--- config.mk ---
export PLATFORM = asap7
export DESIGN_NAME = melody_piezo_sequencer
export DESIGN_NICKNAME = d
export VERILOG_FILES = /design/src/rtl/melody_piezo_sequencer.sv
export SDC_FILE = /design/constraint.sdc
export NUM_CORES = 1
export LEC_CHECK = 0
export ABC_AREA = 1
export BUFFER_PORTS_ARGS = -buffer_cell BUFx2_ASAP7_75t_R
export CELL_PAD_IN_SITES_DETAIL_PLACEMENT = 0
export CELL_PAD_IN_SITES_GLOBAL_PLACEMENT = 1
export CORE_UTILIZATION = 50
export CORNER = BC
export CTS_CLUSTER_DIAMETER = 40
export CTS_CLUSTER_SIZE = 28
export DETAILED_ROUTE_END_ITERATION = 8
export GPL_ROUTABILITY_DRIVEN = 0
export PLACE_DENSITY = 0.87
export SETUP_SLACK_MARGIN = 15.0
export SYNTH_ARGS = -nofsm -noshare
export SYNTH_HDL_FRONTEND = slang
export SYNTH_SLANG_ARGS = --single-unit
--- constraint.sdc ---
# times in ps, capacitances in fF
create_clock -name clk -period 355 [get_ports clk]
set_clock_uncertainty 20 [all_clocks]
set_input_delay 53.25 -clock clk [delete_from_list [all_inputs] [get_ports clk]]
set_output_delay 53.25 -clock clk [all_outputs]
set_load 5 [all_outputs]
--- src/rtl/melody_piezo_sequencer.sv ---
// Purpose : plays short fixed melodies (coin, purchase, error, change) on a piezo
//           as square-wave tones separated by silent gaps, selected by a request code.
// Timing  : melody starts one cycle after a valid request; each tone NOTE_MS ms, each gap GAP_MS ms.
// Ports   : clk, rst (async, active high), note_state[3:0] request code (0 = none),
//           note_played[2:0] completed tones, piezo square wave, busy (PLAY/GAP),
//           done one-cycle pulse at end of the last tone.
module melody_piezo_sequencer #(
   parameter int CLK_HZ  = 1_000_000,
   parameter int NOTE_MS = 150,
   parameter int GAP_MS  = 30
) (
   input  logic       clk,
   input  logic       rst,
   input  logic [3:0] note_state,
   output logic [2:0] note_played,
   output logic       piezo,
   output logic       busy,
   output logic       done
);

   localparam int MS_DIV = CLK_HZ / 1000;
   localparam int MS_W   = $clog2(MS_DIV + 1);

   // Half-period counts for the tone set; G4 is the lowest pitch and sizes the counter.
   localparam int HP_G4 = CLK_HZ / (2 * 392);
   localparam int HP_C5 = CLK_HZ / (2 * 523);
   localparam int HP_E5 = CLK_HZ / (2 * 659);
   localparam int HP_G5 = CLK_HZ / (2 * 784);
   localparam int HP_C6 = CLK_HZ / (2 * 1047);
   localparam int HP_W  = $clog2(HP_G4 + 1);

   typedef enum logic [1:0] {IDLE, PLAY, GAP, DONE} state_t;

   state_t            state, state_nxt;
   logic [3:0]        code;
   logic [1:0]        idx;
   logic [MS_W-1:0]   ms_cnt;
   logic [15:0]       ms_elapsed;
   logic [HP_W-1:0]   hp_cnt;
   logic [HP_W-1:0]   half;
   logic [2:0]        mel_len;
   logic              req_valid;
   logic              ms_tick;
   logic              last_note;
   logic              load;
   logic              tone_end;
   logic              gap_end;

   assign req_valid = (note_state >= 4'd1) && (note_state <= 4'd4);
   assign busy      = (state == PLAY) || (state == GAP);
   assign ms_tick   = busy && (ms_cnt == MS_W'(MS_DIV - 1));
   assign last_note = ({1'b0, idx} == (mel_len - 3'd1));

   // Melody table: length and half-period of the current note.
   always_comb begin
      mel_len = 3'd0;
      half    = HP_W'(HP_C5);
      case (code)
         4'd1: begin
            mel_len = 3'd2;
            half    = (idx == 2'd0) ? HP_W'(HP_C5) : HP_W'(HP_E5);
         end
         4'd2: begin
            mel_len = 3'd4;
            case (idx)
               2'd0:    half = HP_W'(HP_C5);
               2'd1:    half = HP_W'(HP_E5);
               2'd2:    half = HP_W'(HP_G5);
               default: half = HP_W'(HP_C6);
            endcase
         end
         4'd3: begin
            mel_len = 3'd2;
            half    = HP_W'(HP_G4);
         end
         4'd4: begin
            mel_len = 3'd4;
            case (idx)
               2'd0:    half = HP_W'(HP_C6);
               2'd1:    half = HP_W'(HP_G5);
               2'd2:    half = HP_W'(HP_E5);
               default: half = HP_W'(HP_C5);
            endcase
         end
         default: begin
            mel_len = 3'd0;
            half    = HP_W'(HP_C5);
         end
      endcase
   end

   always_ff @(posedge clk or posedge rst) begin
      if (rst) state <= IDLE;
      else     state <= state_nxt;
   end

   // Request changes take priority over tone timing while a melody is running.
   always_comb begin
      state_nxt = state;
      load      = 1'b0;
      tone_end  = 1'b0;
      gap_end   = 1'b0;
      case (state)
         IDLE: begin
            if (req_valid) begin
               load      = 1'b1;
               state_nxt = PLAY;
            end
         end
         PLAY: begin
            if (!req_valid) begin
               state_nxt = IDLE;
            end else if (note_state != code) begin
               load      = 1'b1;
               state_nxt = PLAY;
            end else if (ms_tick && (ms_elapsed == 16'(NOTE_MS - 1))) begin
               tone_end  = 1'b1;
               state_nxt = last_note ? DONE : GAP;
            end
         end
         GAP: begin
            if (!req_valid) begin
               state_nxt = IDLE;
            end else if (note_state != code) begin
               load      = 1'b1;
               state_nxt = PLAY;
            end else if (ms_tick && (ms_elapsed == 16'(GAP_MS - 1))) begin
               gap_end   = 1'b1;
               state_nxt = PLAY;
            end
         end
         DONE: begin
            if (note_state != code) state_nxt = IDLE;
         end
         default: state_nxt = IDLE;
      endcase
   end

   always_ff @(posedge clk or posedge rst) begin
      if (rst) begin
         code        <= 4'd0;
         idx         <= 2'd0;
         note_played <= 3'd0;
         done        <= 1'b0;
         ms_cnt      <= '0;
         ms_elapsed  <= 16'd0;
         hp_cnt      <= '0;
         piezo       <= 1'b0;
      end else begin
         done <= 1'b0;

         if (load) begin
            code        <= note_state;
            idx         <= 2'd0;
            note_played <= 3'd0;
         end

         if (tone_end) begin
            if (note_played < mel_len) note_played <= note_played + 3'd1;
            if (last_note) done <= 1'b1;
         end

         if (gap_end) idx <= idx + 2'd1;

         // ms timebase restarts on every entry to PLAY or GAP.
         if (load || tone_end || gap_end) begin
            ms_cnt     <= '0;
            ms_elapsed <= 16'd0;
         end else if (busy) begin
            if (ms_tick) begin
               ms_cnt     <= '0;
               ms_elapsed <= ms_elapsed + 16'd1;
            end else begin
               ms_cnt <= ms_cnt + MS_W'(1);
            end
         end

         // Tone generator runs only while staying in PLAY on the same note;
         // any entry, restart or exit starts it from a low level.
         if ((state == PLAY) && (state_nxt == PLAY) && !load) begin
            if (hp_cnt == half - HP_W'(1)) begin
               hp_cnt <= '0;
               piezo  <= ~piezo;
            end else begin
               hp_cnt <= hp_cnt + HP_W'(1);
            end
         end else begin
            hp_cnt <= '0;
            piezo  <= 1'b0;
         end
      end
   end

endmodule

Word-level counts from Yosys, hierarchy flattened
Index checks and enable logic that the tools add are counted.
{ "totals": {"elab_cells": 100, "register_bits": 50} }
{ "op_classes": {"muxes": 44, "n_addsub": 7, "bitwise": 1, "eq_ne": 17, "magnitude_cmp": 3, "reduce_logical": 19} }
{ "ops": {"columns": ["operator", "count"], "rows": [
  ["$pmux W10 S3", 2],
  ["$mux W16", 3],
  ["$pmux W11 S4", 1],
  ["$mux W10", 3],
  ["$mux W11", 2],
  ["$mux W2", 10],
  ["$add A16 B1 Y16 const B", 1],
  ["$eq A16 B5 Y1 const B", 1],
  ["$eq A16 B8 Y1 const B", 1],
  ["$mux W1", 16],
  ["$add A11 B1 Y11 const B", 1],
  ["$eq A11 B11 Y1", 1],
  ["$sub A11 B1 Y11 const B", 1],
  ["$add A10 B1 Y10 const B", 1],
  ["$eq A10 B10 Y1 const B", 1],
  ["$mux W3", 3],
  ["$mux W9", 1],
  ["$eq A4 B2 Y1 const B", 2],
  ["$pmux W2 S4", 1],
  ["$eq A2 B1 Y1 const B", 3],
  ["$eq A2 B2 Y1 const B", 3],
  ["$logic_and A1 B1 Y1", 6],
  ["$pmux W3 S2", 1],
  ["$reduce_bool A2 Y1", 3],
  ["other kinds (18)", 23]
]} }

Longest topological paths before layout
Gate-level depths: netlist of run 1.
{ "logic_depth": {"depth_word": 14, "mapped_depth": 14} }

Worst setup path after synthesis of run 1
OpenSTA, ideal clock, no wires.
{ "synth_timing": {"path_type": "reg2reg", "startpoint": "register code[3]", "endpoint": "register hp_cnt[0]", "period_less_slack_ps": 269.0, "arrival_time_ps": 233.5, "path_slack_ps": 86.0, "path_stages_with_launch": 12, "path_cell_list": "DFFASRHQNx1 NAND2x2 NOR2x1 INVx1 OAI21x1 NAND3x1 XOR2x2 NOR2x1 NAND2x2 INVx2 BUFx6f AOI211x1"} }
{ "synth_between": {"elab_chain_len": 14} }
{ "synth_rtl": {"columns": ["item", "line_no", "rtl"], "rows": [
  ["start: declaration", "35", "logic [3:0] code;"],
  ["start signal: assignment", "153", "code <= note_state;"],
  ["$eq A4 B2 Y1 (tied with other cells)", "58", "case (code)"],
  ["$reduce_or A2 Y1 (no source line)", null, null],
  ["$pmux W3 S2", "58", null],
  ["$sub A3 B1 Y3", "52", "assign last_note = ({1'b0, idx} == (mel_len - 3'd1));"],
  ["$eq A2 B3 Y1", "52", null],
  ["$mux W1", "118", "state_nxt = last_note ? DONE : GAP;"],
  ["$mux W2", "116", "end else if (ms_tick && (ms_elapsed == 16'(NOTE_MS - 1))) begin"],
  ["$mux W2", "113", "end else if (note_state != code) begin"],
  ["$mux W2", "111", "if (!req_valid) begin"],
  ["$pmux W2 S4", "103", "case (state)"],
  ["$eq A2 B1 Y1", "180", "if ((state == PLAY) && (state_nxt == PLAY) && !load) begin"],
  ["$logic_and A1 B1 Y1 (2 in series)", "180", null],
  ["$mux W11 *", "180", null],
  ["end signal: assignment", "185", "hp_cnt <= hp_cnt + HP_W'(1);"],
  ["end: declaration", "39", "logic [HP_W-1:0] hp_cnt;"]
]} }
Mark *: on every way between the ends. The rest lies on a longest branch, timed or not.
A chain may end at the register's enable or synchronous reset.

Final worst setup path of run 1
{ "layout_timing": {"startpoint": "register state[1]", "endpoint": "register ms_cnt[6]"} }
{ "layout_between": {"elab_chain_len": 11} }
{ "layout_rtl": {"columns": ["item", "line_no", "rtl"], "rows": [
  ["start: declaration", "34", "state_t state, state_nxt;"],
  ["start signal: assignment", "94", "else state <= state_nxt;"],
  ["$eq A2 B1 Y1 / $eq A2 B2 Y1 (equally long branches)", "50, 103", null],
  ["$logic_or A1 B1 Y1", "50", "assign busy = (state == PLAY) || (state == GAP);"],
  ["$logic_and A1 B1 Y1", "51", "assign ms_tick = busy && (ms_cnt == MS_W'(MS_DIV - 1));"],
  ["$logic_and A1 B1 Y1", "116", null],
  ["$mux W1", "116", null],
  ["$mux W1", "113", null],
  ["$mux W1", "111", null],
  ["$mux W1", "103", null],
  ["$logic_or A1 B1 Y1 (2 in series)", "166", "if (load || tone_end || gap_end) begin"],
  ["$mux W10 / $reduce_bool A2 Y1 (equally long branches)", null, null],
  ["end signal: assignment", "174", "ms_cnt <= ms_cnt + MS_W'(1);"],
  ["end: declaration", "37", "logic [MS_W-1:0] ms_cnt;"]
]} }
Several ways; a longest one is shown, not always the timed one. The select of a mux whose other input is x is not followed.

==> qor.yml, run 1 <==
ys_ff_latch: 50
hpwl_um: 742
post_drt_wl_per_cell_um: 1.60
cts.path.max_buffers: 2
viasPerCell: 6.35
yosys_warnings: 1
seq_area_um2: 19.0
drive_above_1_share: 0.202
drv_slew: 0
cpPeakStageDelay_ps: 56
critPathTopFamily: "simple AND/OR/NAND/NOR gates"
die_x_um: 12.9
holdBufCountCts: 0
p_leak_nw: 32.6
clkTransAtPathRegs_ps: 23
grt_max_degree: 29
end_kind: "flip-flop"
fmax_ghz: 3.10
synth-seq-area-share: 0.319
wl_um: 948
clock_sinks: 50
drv_cap: 0
fillCellCount: 620
post_cts.repair.setup_buffers: 0
multi_input_area_um2: 35.3
min_period_ps: 323
holdCritPathClass: "in2reg"
powerDensity_nw_per_um2: 6630
cp_common_cell: "NOR2x2"
io_pins: 12
slew_headroom: 0.512
vdd_ir_drop_max_mv: 3.81
crit_fanout: 20
grt_first_pass_wirelength_mm: 1.65
ant_nets: 0
syn_area_um2: 59.4
syn_to_final_growth_pct: 9.00
numCtsBuffers: 5
dieArea_um2: 166
rsz0062_at_grt: "no"
mostFrequentLayoutCells: "INVx1, NAND2x1, NOR2x1, DFFASRHQNx1, TIEHIx1"
port_buffers: 11
setup_viol: 0
initial_core_util: 0.507
drtIter0Drc: 60
startpoint_type: "flip-flop"
drc_errors: 0
syn_avg_cell_area_um2: 0.132
grt.overflow.total: 0
vias: 3751
status: "finished, final reports clean"
insertedDiodeCount: 0
clk_latency_ps: 45
crit_path_top_delay_cell: "DFFASRHQNx1"
arrival_ps: 334
cp_cell_sequence: "INVx1, NOR2x1, NOR2x2, NOR2x2, NAND2x2, NOR2x2, NAND2x2, NAND2x2, NOR2x2, BUFx3, NAND3x1, OAI21x1"
cts_resized: 0
yosysUniqueCellTypes: 39
rows: 40
critical_path_class: "reg2reg"
setup_ws_ps: 32.2
fin_setup_tns_ps: 0
required_ps: 367
post-route-period-util: 0.909
ctsRootBufferMaster: "BUFx4"
die_h_um: 12.9
dr.pass1.iters: 3
track_usage: 0.0744
tightest_slew_ps: 156
pre_cts_ws_ps: 38.0
grt_pass1_vias: 3684
netlist_instances: 449
finalHoldViolations: 0
path_buf_inv: 2
hold_slack_ps: 1.13
num-nets-final: 516
coreArea_um2: 117
h-tree-depth: 2
cts_tree: "done"
final_common_cell: "INVx1"
power breakdown:
group          switching, W  internal [W]  leakage, nW
registers        0.00000961      0.000131         5.04
logic             0.0000932     0.0000569         26.7
clock network     0.0000697     0.0000692        0.805
total              0.000172      0.000257         32.6
synth_stat cells:
cell type	count	area [µm²]
XNOR2x2	4	0.642
XOR2x2	25	4.01
INVx4	1	0.0875
BUFx3	1	0.0875
OR5x1	2	0.233
BUFx12f	1	0.262
AND3x1	16	1.40
INVx2	3	0.175
OAI21x1	21	2.45
BUFx6f	5	0.729
AND5x1	2	0.233
AOI21x1	10	1.17
NOR2x2	8	1.17
BUFx4f	2	0.233
NAND2x2	8	1.17
AO21x2	1	0.102
INVx3	1	0.0729
AO32x1	1	0.117
DFFASRHQNx1	50	19.0
OR3x1	2	0.175
BUFx2	3	0.219
OAI22x1	2	0.292
NOR3x1	8	1.28
AND2x2	16	1.40
AND3x2	1	0.102
NAND2x1	59	5.16
BUFx5	1	0.117
NOR2x1	56	4.90
TIEHIx1	1	0.0437
AO221x1	1	0.146
INVx1	73	3.19
OA21x2	2	0.204
NAND3x1	24	3.85
AND3x4	5	1.02
AO21x1	15	1.31
OR2x2	1	0.0875
AND2x4	1	0.146
AND4x1	4	0.408
AOI211x1	12	2.10
registers in the layout, summed over array words and instances, names as in the netlist:
signal	cells
hp_cnt	11
ms_cnt	10
piezo	1
code	4
done	1
ms_elapsed	16
idx	2
note_played	3
state	2
cell families (layout without fill, tap and decap cells):
| group | Yosys count | after routing | share of synthesized area |
|---|---|---|---|
| simple gates | 213 | 213 | 0.382 |
| other cells | 1 | 50 | 0.000736 |
| compound gates | 65 | 65 | 0.133 |
| buf+inv | 91 | 104 | 0.0871 |
| xor+xnor | 29 | 29 | 0.0782 |
| flops | 50 | 50 | 0.319 |
routing by layer:
| layer | wire [µm] | vias up | global-route usage |
|---|---|---|---|
| M7 | 0 | - | 0 |
| M2 | 379 | 2131 | 0.168 |
| M1 | - | 1485 | - |
| M6 | 0 | 0 | 0 |
| M4 | 50 | 13 | 0.0149 |
| M5 | 13 | 0 | 0.0144 |
| M3 | 504 | 122 | 0.163 |
layout make-up:
type,instances,area share
sequential,50,0.293
tie,50,0.0338
tap,80,0.0360
inverter,78,0.0545
multi-input combinational,307,0.544
timing repair buffer,18,0.0236
clock buffer,8,0.0153
final timing paths:
kind	from	to	slack, ps	cells after the start
min in group asynchronous	rst	hp_cnt[3]	24	2
max reg2reg	state[1]	ms_cnt[6]	32	12
max	state[1]	ms_cnt[6]	32	12
min	note_state[2]	code[2]	1	2
min reg2reg	ms_cnt[2]	ms_cnt[2]	25	1
max in group asynchronous	rst	ms_elapsed[13]	221	3
through the flow:
stage | std cells | cell area, µm² | total power, W | utilization
after floorplan | 498 | 61.6 | 0.000285 | -
after global placement | 583 | 63.8 | 0.000293 | 0.544
after detailed placement | 583 | 63.8 | 0.000295 | 0.544
after CTS | 591 | 64.8 | 0.000432 | 0.553
after global routing | 591 | 64.8 | 0.000446 | 0.553
final | 591 | 64.8 | 0.000429 | 0.553
No activity file was read; power rests on OpenSTA's default activity.
==> run 2: changes to the inputs <==
==> constraint.sdc (replaced) <==
# times in ps, capacitances in fF
create_clock -name clk -period 405 [get_ports clk]
set_clock_uncertainty 20 [all_clocks]
set_input_delay 60.75 -clock clk [delete_from_list [all_inputs] [get_ports clk]]
set_output_delay 60.75 -clock clk [all_outputs]
set_load 5 [all_outputs]
==> qor.yml, run 2 (synthesis results as in run 1) <==
pre_cts_ws_ps: 64.9  # was 38.0 ps
setup_ws_ps: 53.6  # was 32.2 ps
port_buffers: 11  # unchanged
h-tree-depth: 2  # unchanged
largestRegisters: "ms_elapsed x16, hp_cnt x11, ms_cnt x10"  # unchanged
dieArea_um2: 166  # unchanged
grt_first_pass_wirelength_mm: 1.55  # was 1.65 mm
final_common_cell: "INVx1"  # unchanged
clock_sinks: 50  # unchanged
status: "finished, final reports clean"  # unchanged
insertedDiodeCount: 0  # unchanged
holdCritPathClass: "in2reg"  # unchanged
wl_um: 890  # was 948 µm
vdd_ir_drop_max_mv: 3.09  # was 3.81 mV
clkTransAtPathRegs_ps: 23  # about the same
final_cells: 586  # was 591
vias: 3665  # was 3,751
cts.path.max_buffers: 2  # unchanged
drive_above_1_share: 0.194  # was 0.202
ctsRootBufferMaster: "BUFx4"  # unchanged
viasPerCell: 6.25  # was 6.35
largest_reg_flops: 16  # unchanged
post_cts.repair.setup_buffers: 0  # unchanged
min_period_ps: 351  # was 323 ps
finalHoldViolations: 0  # unchanged
setup_viol: 0  # unchanged
power_w: 0.000350  # was 0.000429 W
hold_slack_ps: 9.29  # was 1.13 ps
dr.pass1.iters: 3  # unchanged
drv_slew: 0  # unchanged
rows: 40  # unchanged
post_drt_wl_per_cell_um: 1.52  # was 1.60 µm
fin_setup_tns_ps: 0  # unchanged
required_ps: 417  # was 367 ps
numPlacedInstances: 578  # was 583
grt_pass1_vias: 3392  # was 3,684
holdBufCountCts: 0  # unchanged
slew_headroom: 0.573  # was 0.512
cts_tree: "done"  # unchanged
num-nets-final: 511  # was 516
drtIter0Drc: 38  # was 60
tightest_slew_ps: 137  # was 156 ps
p_leak_nw: 31.7  # was 32.6 nW
drv_cap: 0  # unchanged
rsz0062_at_grt: "no"  # unchanged
crit_fanout: 31  # was 20
cts_resized: 0  # unchanged
startpoint_type: "flip-flop"  # unchanged
arrival_ps: 363  # was 334 ps
die_x_um: 12.9  # unchanged
grt.overflow.total: 0  # unchanged
numCtsBuffers: 5  # unchanged
end_kind: "flip-flop"  # unchanged
hpwl_um: 686  # was 742 µm
coreArea_um2: 117  # unchanged
powerDensity_nw_per_um2: 5470  # was 6630 nW/µm²
grt_max_degree: 51  # was 29
fmax_ghz: 2.85  # was 3.10 GHz
syn_to_final_growth_pct: 7.68  # was 9.00%
critical_path_class: "reg2reg"  # unchanged
top_register: "ms_elapsed"  # unchanged
die_h_um: 12.9  # unchanged
mostFrequentLayoutCells: "INVx1, NAND2x1, NOR2x1, DFFASRHQNx1, TIEHIx1"  # unchanged
clk_latency_ps: 45  # about the same
post-route-period-util: 0.868  # was 0.909
io_pins: 12  # unchanged
track_usage: 0.0699  # was 0.0744
drc_errors: 0  # unchanged
initial_core_util: 0.507  # unchanged
ant_nets: 0  # unchanged
-- run 2: cell count changes in the layout (fill, tap and decap cells not counted), sizes merged --
cell / previous run / this run
BUF: 26 / 18
INV: 78 / 81
-- run 2: report_power, final --
part / internal [W] / switching, W / total, W
clock network: 0.0000347 / 0.0000652 / 0.0000999
logic: 0.0000473 / 0.0000782 / 0.000125
registers: 0.000115 / 0.00000993 / 0.000124
total: 0.000196 / 0.000153 / 0.000350
-- run 2: area by class of cell --
class                           count  area, µm²
Inverter                           78       3.53
Multi-Input combinational cell    307       35.3
Clock inverter                      3      0.248
Sequential cell                    50       19.0
Clock buffer                        5      0.510
Tie cell                           50       2.19
Timing Repair Buffer               13      0.977
Fill cell                         616       53.2
Tap cell                           80       2.33
-- run 2: layer usage --
layer / wire (µm) / up-vias / GRT usage
M5: 11 / 0 / 0.0137
M6: 0 / 0 / 0
M2: 373 / 2043 / 0.167
M3: 448 / 132 / 0.145
M7: 0 / - / 0
M1: - / 1475 / -
M4: 56 / 15 / 0.0149
-- run 2: worst paths after layout --
| path | start | endpoint | slack, ps | cells past startpoint |
|---|---|---|---|---|
| setup / recovery | state[0] | ms_cnt[6] | 54 | 11 |
| setup reg to reg | state[0] | ms_cnt[6] | 54 | 11 |
| max in group asynchronous | rst | state[1] | 311 | 3 |
| hold reg to reg | ms_cnt[2] | ms_cnt[2] | 24 | 1 |
| hold / removal | note_state[2] | code[2] | 9 | 2 |
| min in group asynchronous | rst | hp_cnt[6] | 22 | 3 |
-- run 2: per-stage QoR --
step | utilization | instance area [µm²]
floorplan | - | 61.6
global placement | 0.540 | 63.2
detailed placement | 0.540 | 63.2
CTS | 0.546 | 64.0
global route | 0.546 | 64.0
finish | 0.546 | 64.0
-- run 2: worst max-delay path, cell delays in order, from the launching register on --
cell and delay [ps]:
DFFASRHQNx1 64, INVx2 9, NOR2x1 15, NOR2x2 30
NOR2x1 21, INVx1 10, NOR2x1 20, NAND2x1 15
NOR2x1 14, NOR2x2 44, AND2x4 42, OAI21x1 11
==> run 3: changes to the inputs <==
--- a/config.mk
+++ b/config.mk
@@ -9,6 +9,7 @@
 export BUFFER_PORTS_ARGS = -buffer_cell BUFx2_ASAP7_75t_R
 export CELL_PAD_IN_SITES_DETAIL_PLACEMENT = 0
 export CELL_PAD_IN_SITES_GLOBAL_PLACEMENT = 1
+export CORE_ASPECT_RATIO = 1.25
 export CORE_UTILIZATION = 50
 export CORNER = BC
 export CTS_CLUSTER_DIAMETER = 40
==> qor.yml, run 3 (synthesis results as in run 1) <==
powerDensity_nw_per_um2: 5470  # about the same
vdd_ir_drop_max_mv: 1.69  # was 3.09 mV
num-nets-final: 513  # was 511
track_usage: 0.0732  # was 0.0699
coreArea_um2: 115  # was 117 µm²
startpoint_type: "flip-flop"  # unchanged
crit_path_top_delay_cell: "DFFASRHQNx1"  # unchanged
drtIter0Drc: 90  # was 38
finalHoldViolations: 0  # unchanged
final_common_cell: "INVx1"  # unchanged
cp_common_cell: "NOR2x1"  # unchanged
drv_slew: 0  # unchanged
cpPeakStageDelay_ps: 55  # was 64 ps
syn_to_final_growth_pct: 8.36  # was 7.68%
mostFrequentLayoutCells: "INVx1, NAND2x1, NOR2x1, DFFASRHQNx1, TIEHIx1"  # unchanged
grt_pass1_vias: 3578  # was 3,392
drive_above_1_share: 0.195  # was 0.194
post-route-period-util: 0.830  # was 0.868
path_depth: 12  # was 11
grt.overflow.total: 0  # unchanged
reg2reg_depth: 12  # was 11
tightest_slew_ps: 122  # was 137 ps
grt_first_pass_wirelength_mm: 1.59  # was 1.55 mm
m3_usage: 0.171  # was 0.145
post_cts.repair.setup_buffers: 0  # unchanged
largestRegisters: "ms_elapsed x16, hp_cnt x11, ms_cnt x10"  # unchanged
pre_cts_ws_ps: 72.0  # was 64.9 ps
min_period_ps: 336  # was 351 ps
use_m4: 0.0116  # was 0.0149
grtUsagem2: 0.147  # was 0.167
place_area_um2: 63.7  # was 63.2 µm²
final_cell_area_um2: 64.4  # was 64.0 µm²
fin_setup_tns_ps: 0  # unchanged
slew_headroom: 0.617  # was 0.573
h-tree-depth: 2  # unchanged
hold_slack_ps: 10.9  # was 9.29 ps
drv_cap: 0  # unchanged
clkTransAtPathRegs_ps: 20  # was 23 ps
cts_tree: "done"  # unchanged
wl_um: 923  # was 890 µm
critPathTopFamily: "simple AND/OR/NAND/NOR gates"  # unchanged
die_x_um: 11.8  # was 12.9 µm
numCtsBuffers: 5  # unchanged
cp_cell_sequence: "INVx1, NOR2x1, NOR2x2, NOR2x1, INVx1, NOR2x1, NAND2x1, NOR2x1, NOR2x2, BUFx3, NAND3x1, OAI21x1"  # was INVx2, NOR2x1, NOR2x2, NOR2x1, INVx1, NOR2x1, NAND2x1, NOR2x1, NOR2x2, AND2x4, OAI21x1
top_register: "ms_elapsed"  # unchanged
holdBufCountCts: 0  # unchanged
clk_latency_ps: 44  # was 45 ps
vias: 3603  # was 3,665
critical_path_class: "reg2reg"  # unchanged
clock_sinks: 50  # unchanged
end_kind: "flip-flop"  # unchanged
drc_errors: 0  # unchanged
crit_fanout: 15  # was 31
dieArea_um2: 167  # was 166 µm²
setup_ws_ps: 68.8  # was 53.6 ps
rsz0062_at_grt: "no"  # unchanged
setup_viol: 0  # unchanged
postLayoutCoreUtil: 0.558  # was 0.546
initial_core_util: 0.515  # was 0.507
rows: 44  # was 40
busiest_layer: "M3"  # was M2
largest_reg_flops: 16  # unchanged
post_drt_wl_per_cell_um: 1.55  # was 1.52 µm
insertedDiodeCount: 0  # unchanged
hpwl_um: 733  # was 686 µm
path_buf_inv: 3  # was 2
holdCritPathClass: "in2reg"  # unchanged
ctsRootBufferMaster: "BUFx4"  # unchanged
die_h_um: 14.2  # was 12.9 µm
port_buffers: 11  # unchanged
viasPerCell: 6.06  # was 6.25
ant_nets: 0  # unchanged
cts.path.max_buffers: 2  # unchanged
arrival_ps: 347  # was 363 ps
dr.pass1.iters: 4  # was 3
status: "finished, final reports clean"  # unchanged
cts_resized: 0  # unchanged
grt_max_degree: 51  # unchanged
p_leak_nw: 31.9  # was 31.7 nW
io_pins: 12  # unchanged
required_ps: 416  # was 417 ps
min_path_cells: 2  # unchanged
fmax_ghz: 2.97  # was 2.85 GHz
run 3: path summary, 6_finish.rpt:
| check | startpoint | end | slack [ps] |
|---|---|---|---|
| max in group asynchronous | rst | ms_cnt[6] | 305 |
| worst min-delay path | note_state[0] | code[0] | 11 |
| worst max-delay path | state[1] | ms_cnt[7] | 69 |
| worst min register to register | ms_cnt[2] | ms_cnt[2] | 25 |
| worst max register to register | state[1] | ms_cnt[7] | 69 |
| min in group asynchronous | rst | note_played[1] | 26 |
run 3: layer usage:
metal  wire [µm]  vias to the layer above  part of all wire
M5            25                        0             0.027
M3           522                       99              0.57
M6             0                        0                 0
M2           340                     2006              0.37
M7             0                        -                 0
M1             -                     1478                 -
M4            35                       20             0.038
run 3: power breakdown:
part           switching, W  internal (W)  leakage (nW)
combinational     0.0000796     0.0000478          26.3
clock             0.0000585     0.0000423         0.582
sequential       0.00000971      0.000115          5.04
run 3: per-stage QoR:
| stage | power, W | instances |
|---|---|---|
| detailed placement | 0.000256 | 588 |
| global route | 0.000366 | 595 |
| finish | 0.000353 | 595 |
| global placement | 0.000255 | 588 |
| CTS | 0.000356 | 595 |
| floorplan | 0.000250 | 498 |
run 3: layout make-up:
class,instances,area (µm²)
Inverter,78,3.53
Fill cell,626,51.1
Sequential cell,50,19.0
Tap cell,88,2.57
Multi-Input combinational cell,307,35.3
Clock inverter,1,0.0729
Clock buffer,6,0.685
Timing Repair Buffer,15,1.15
Tie cell,50,2.19
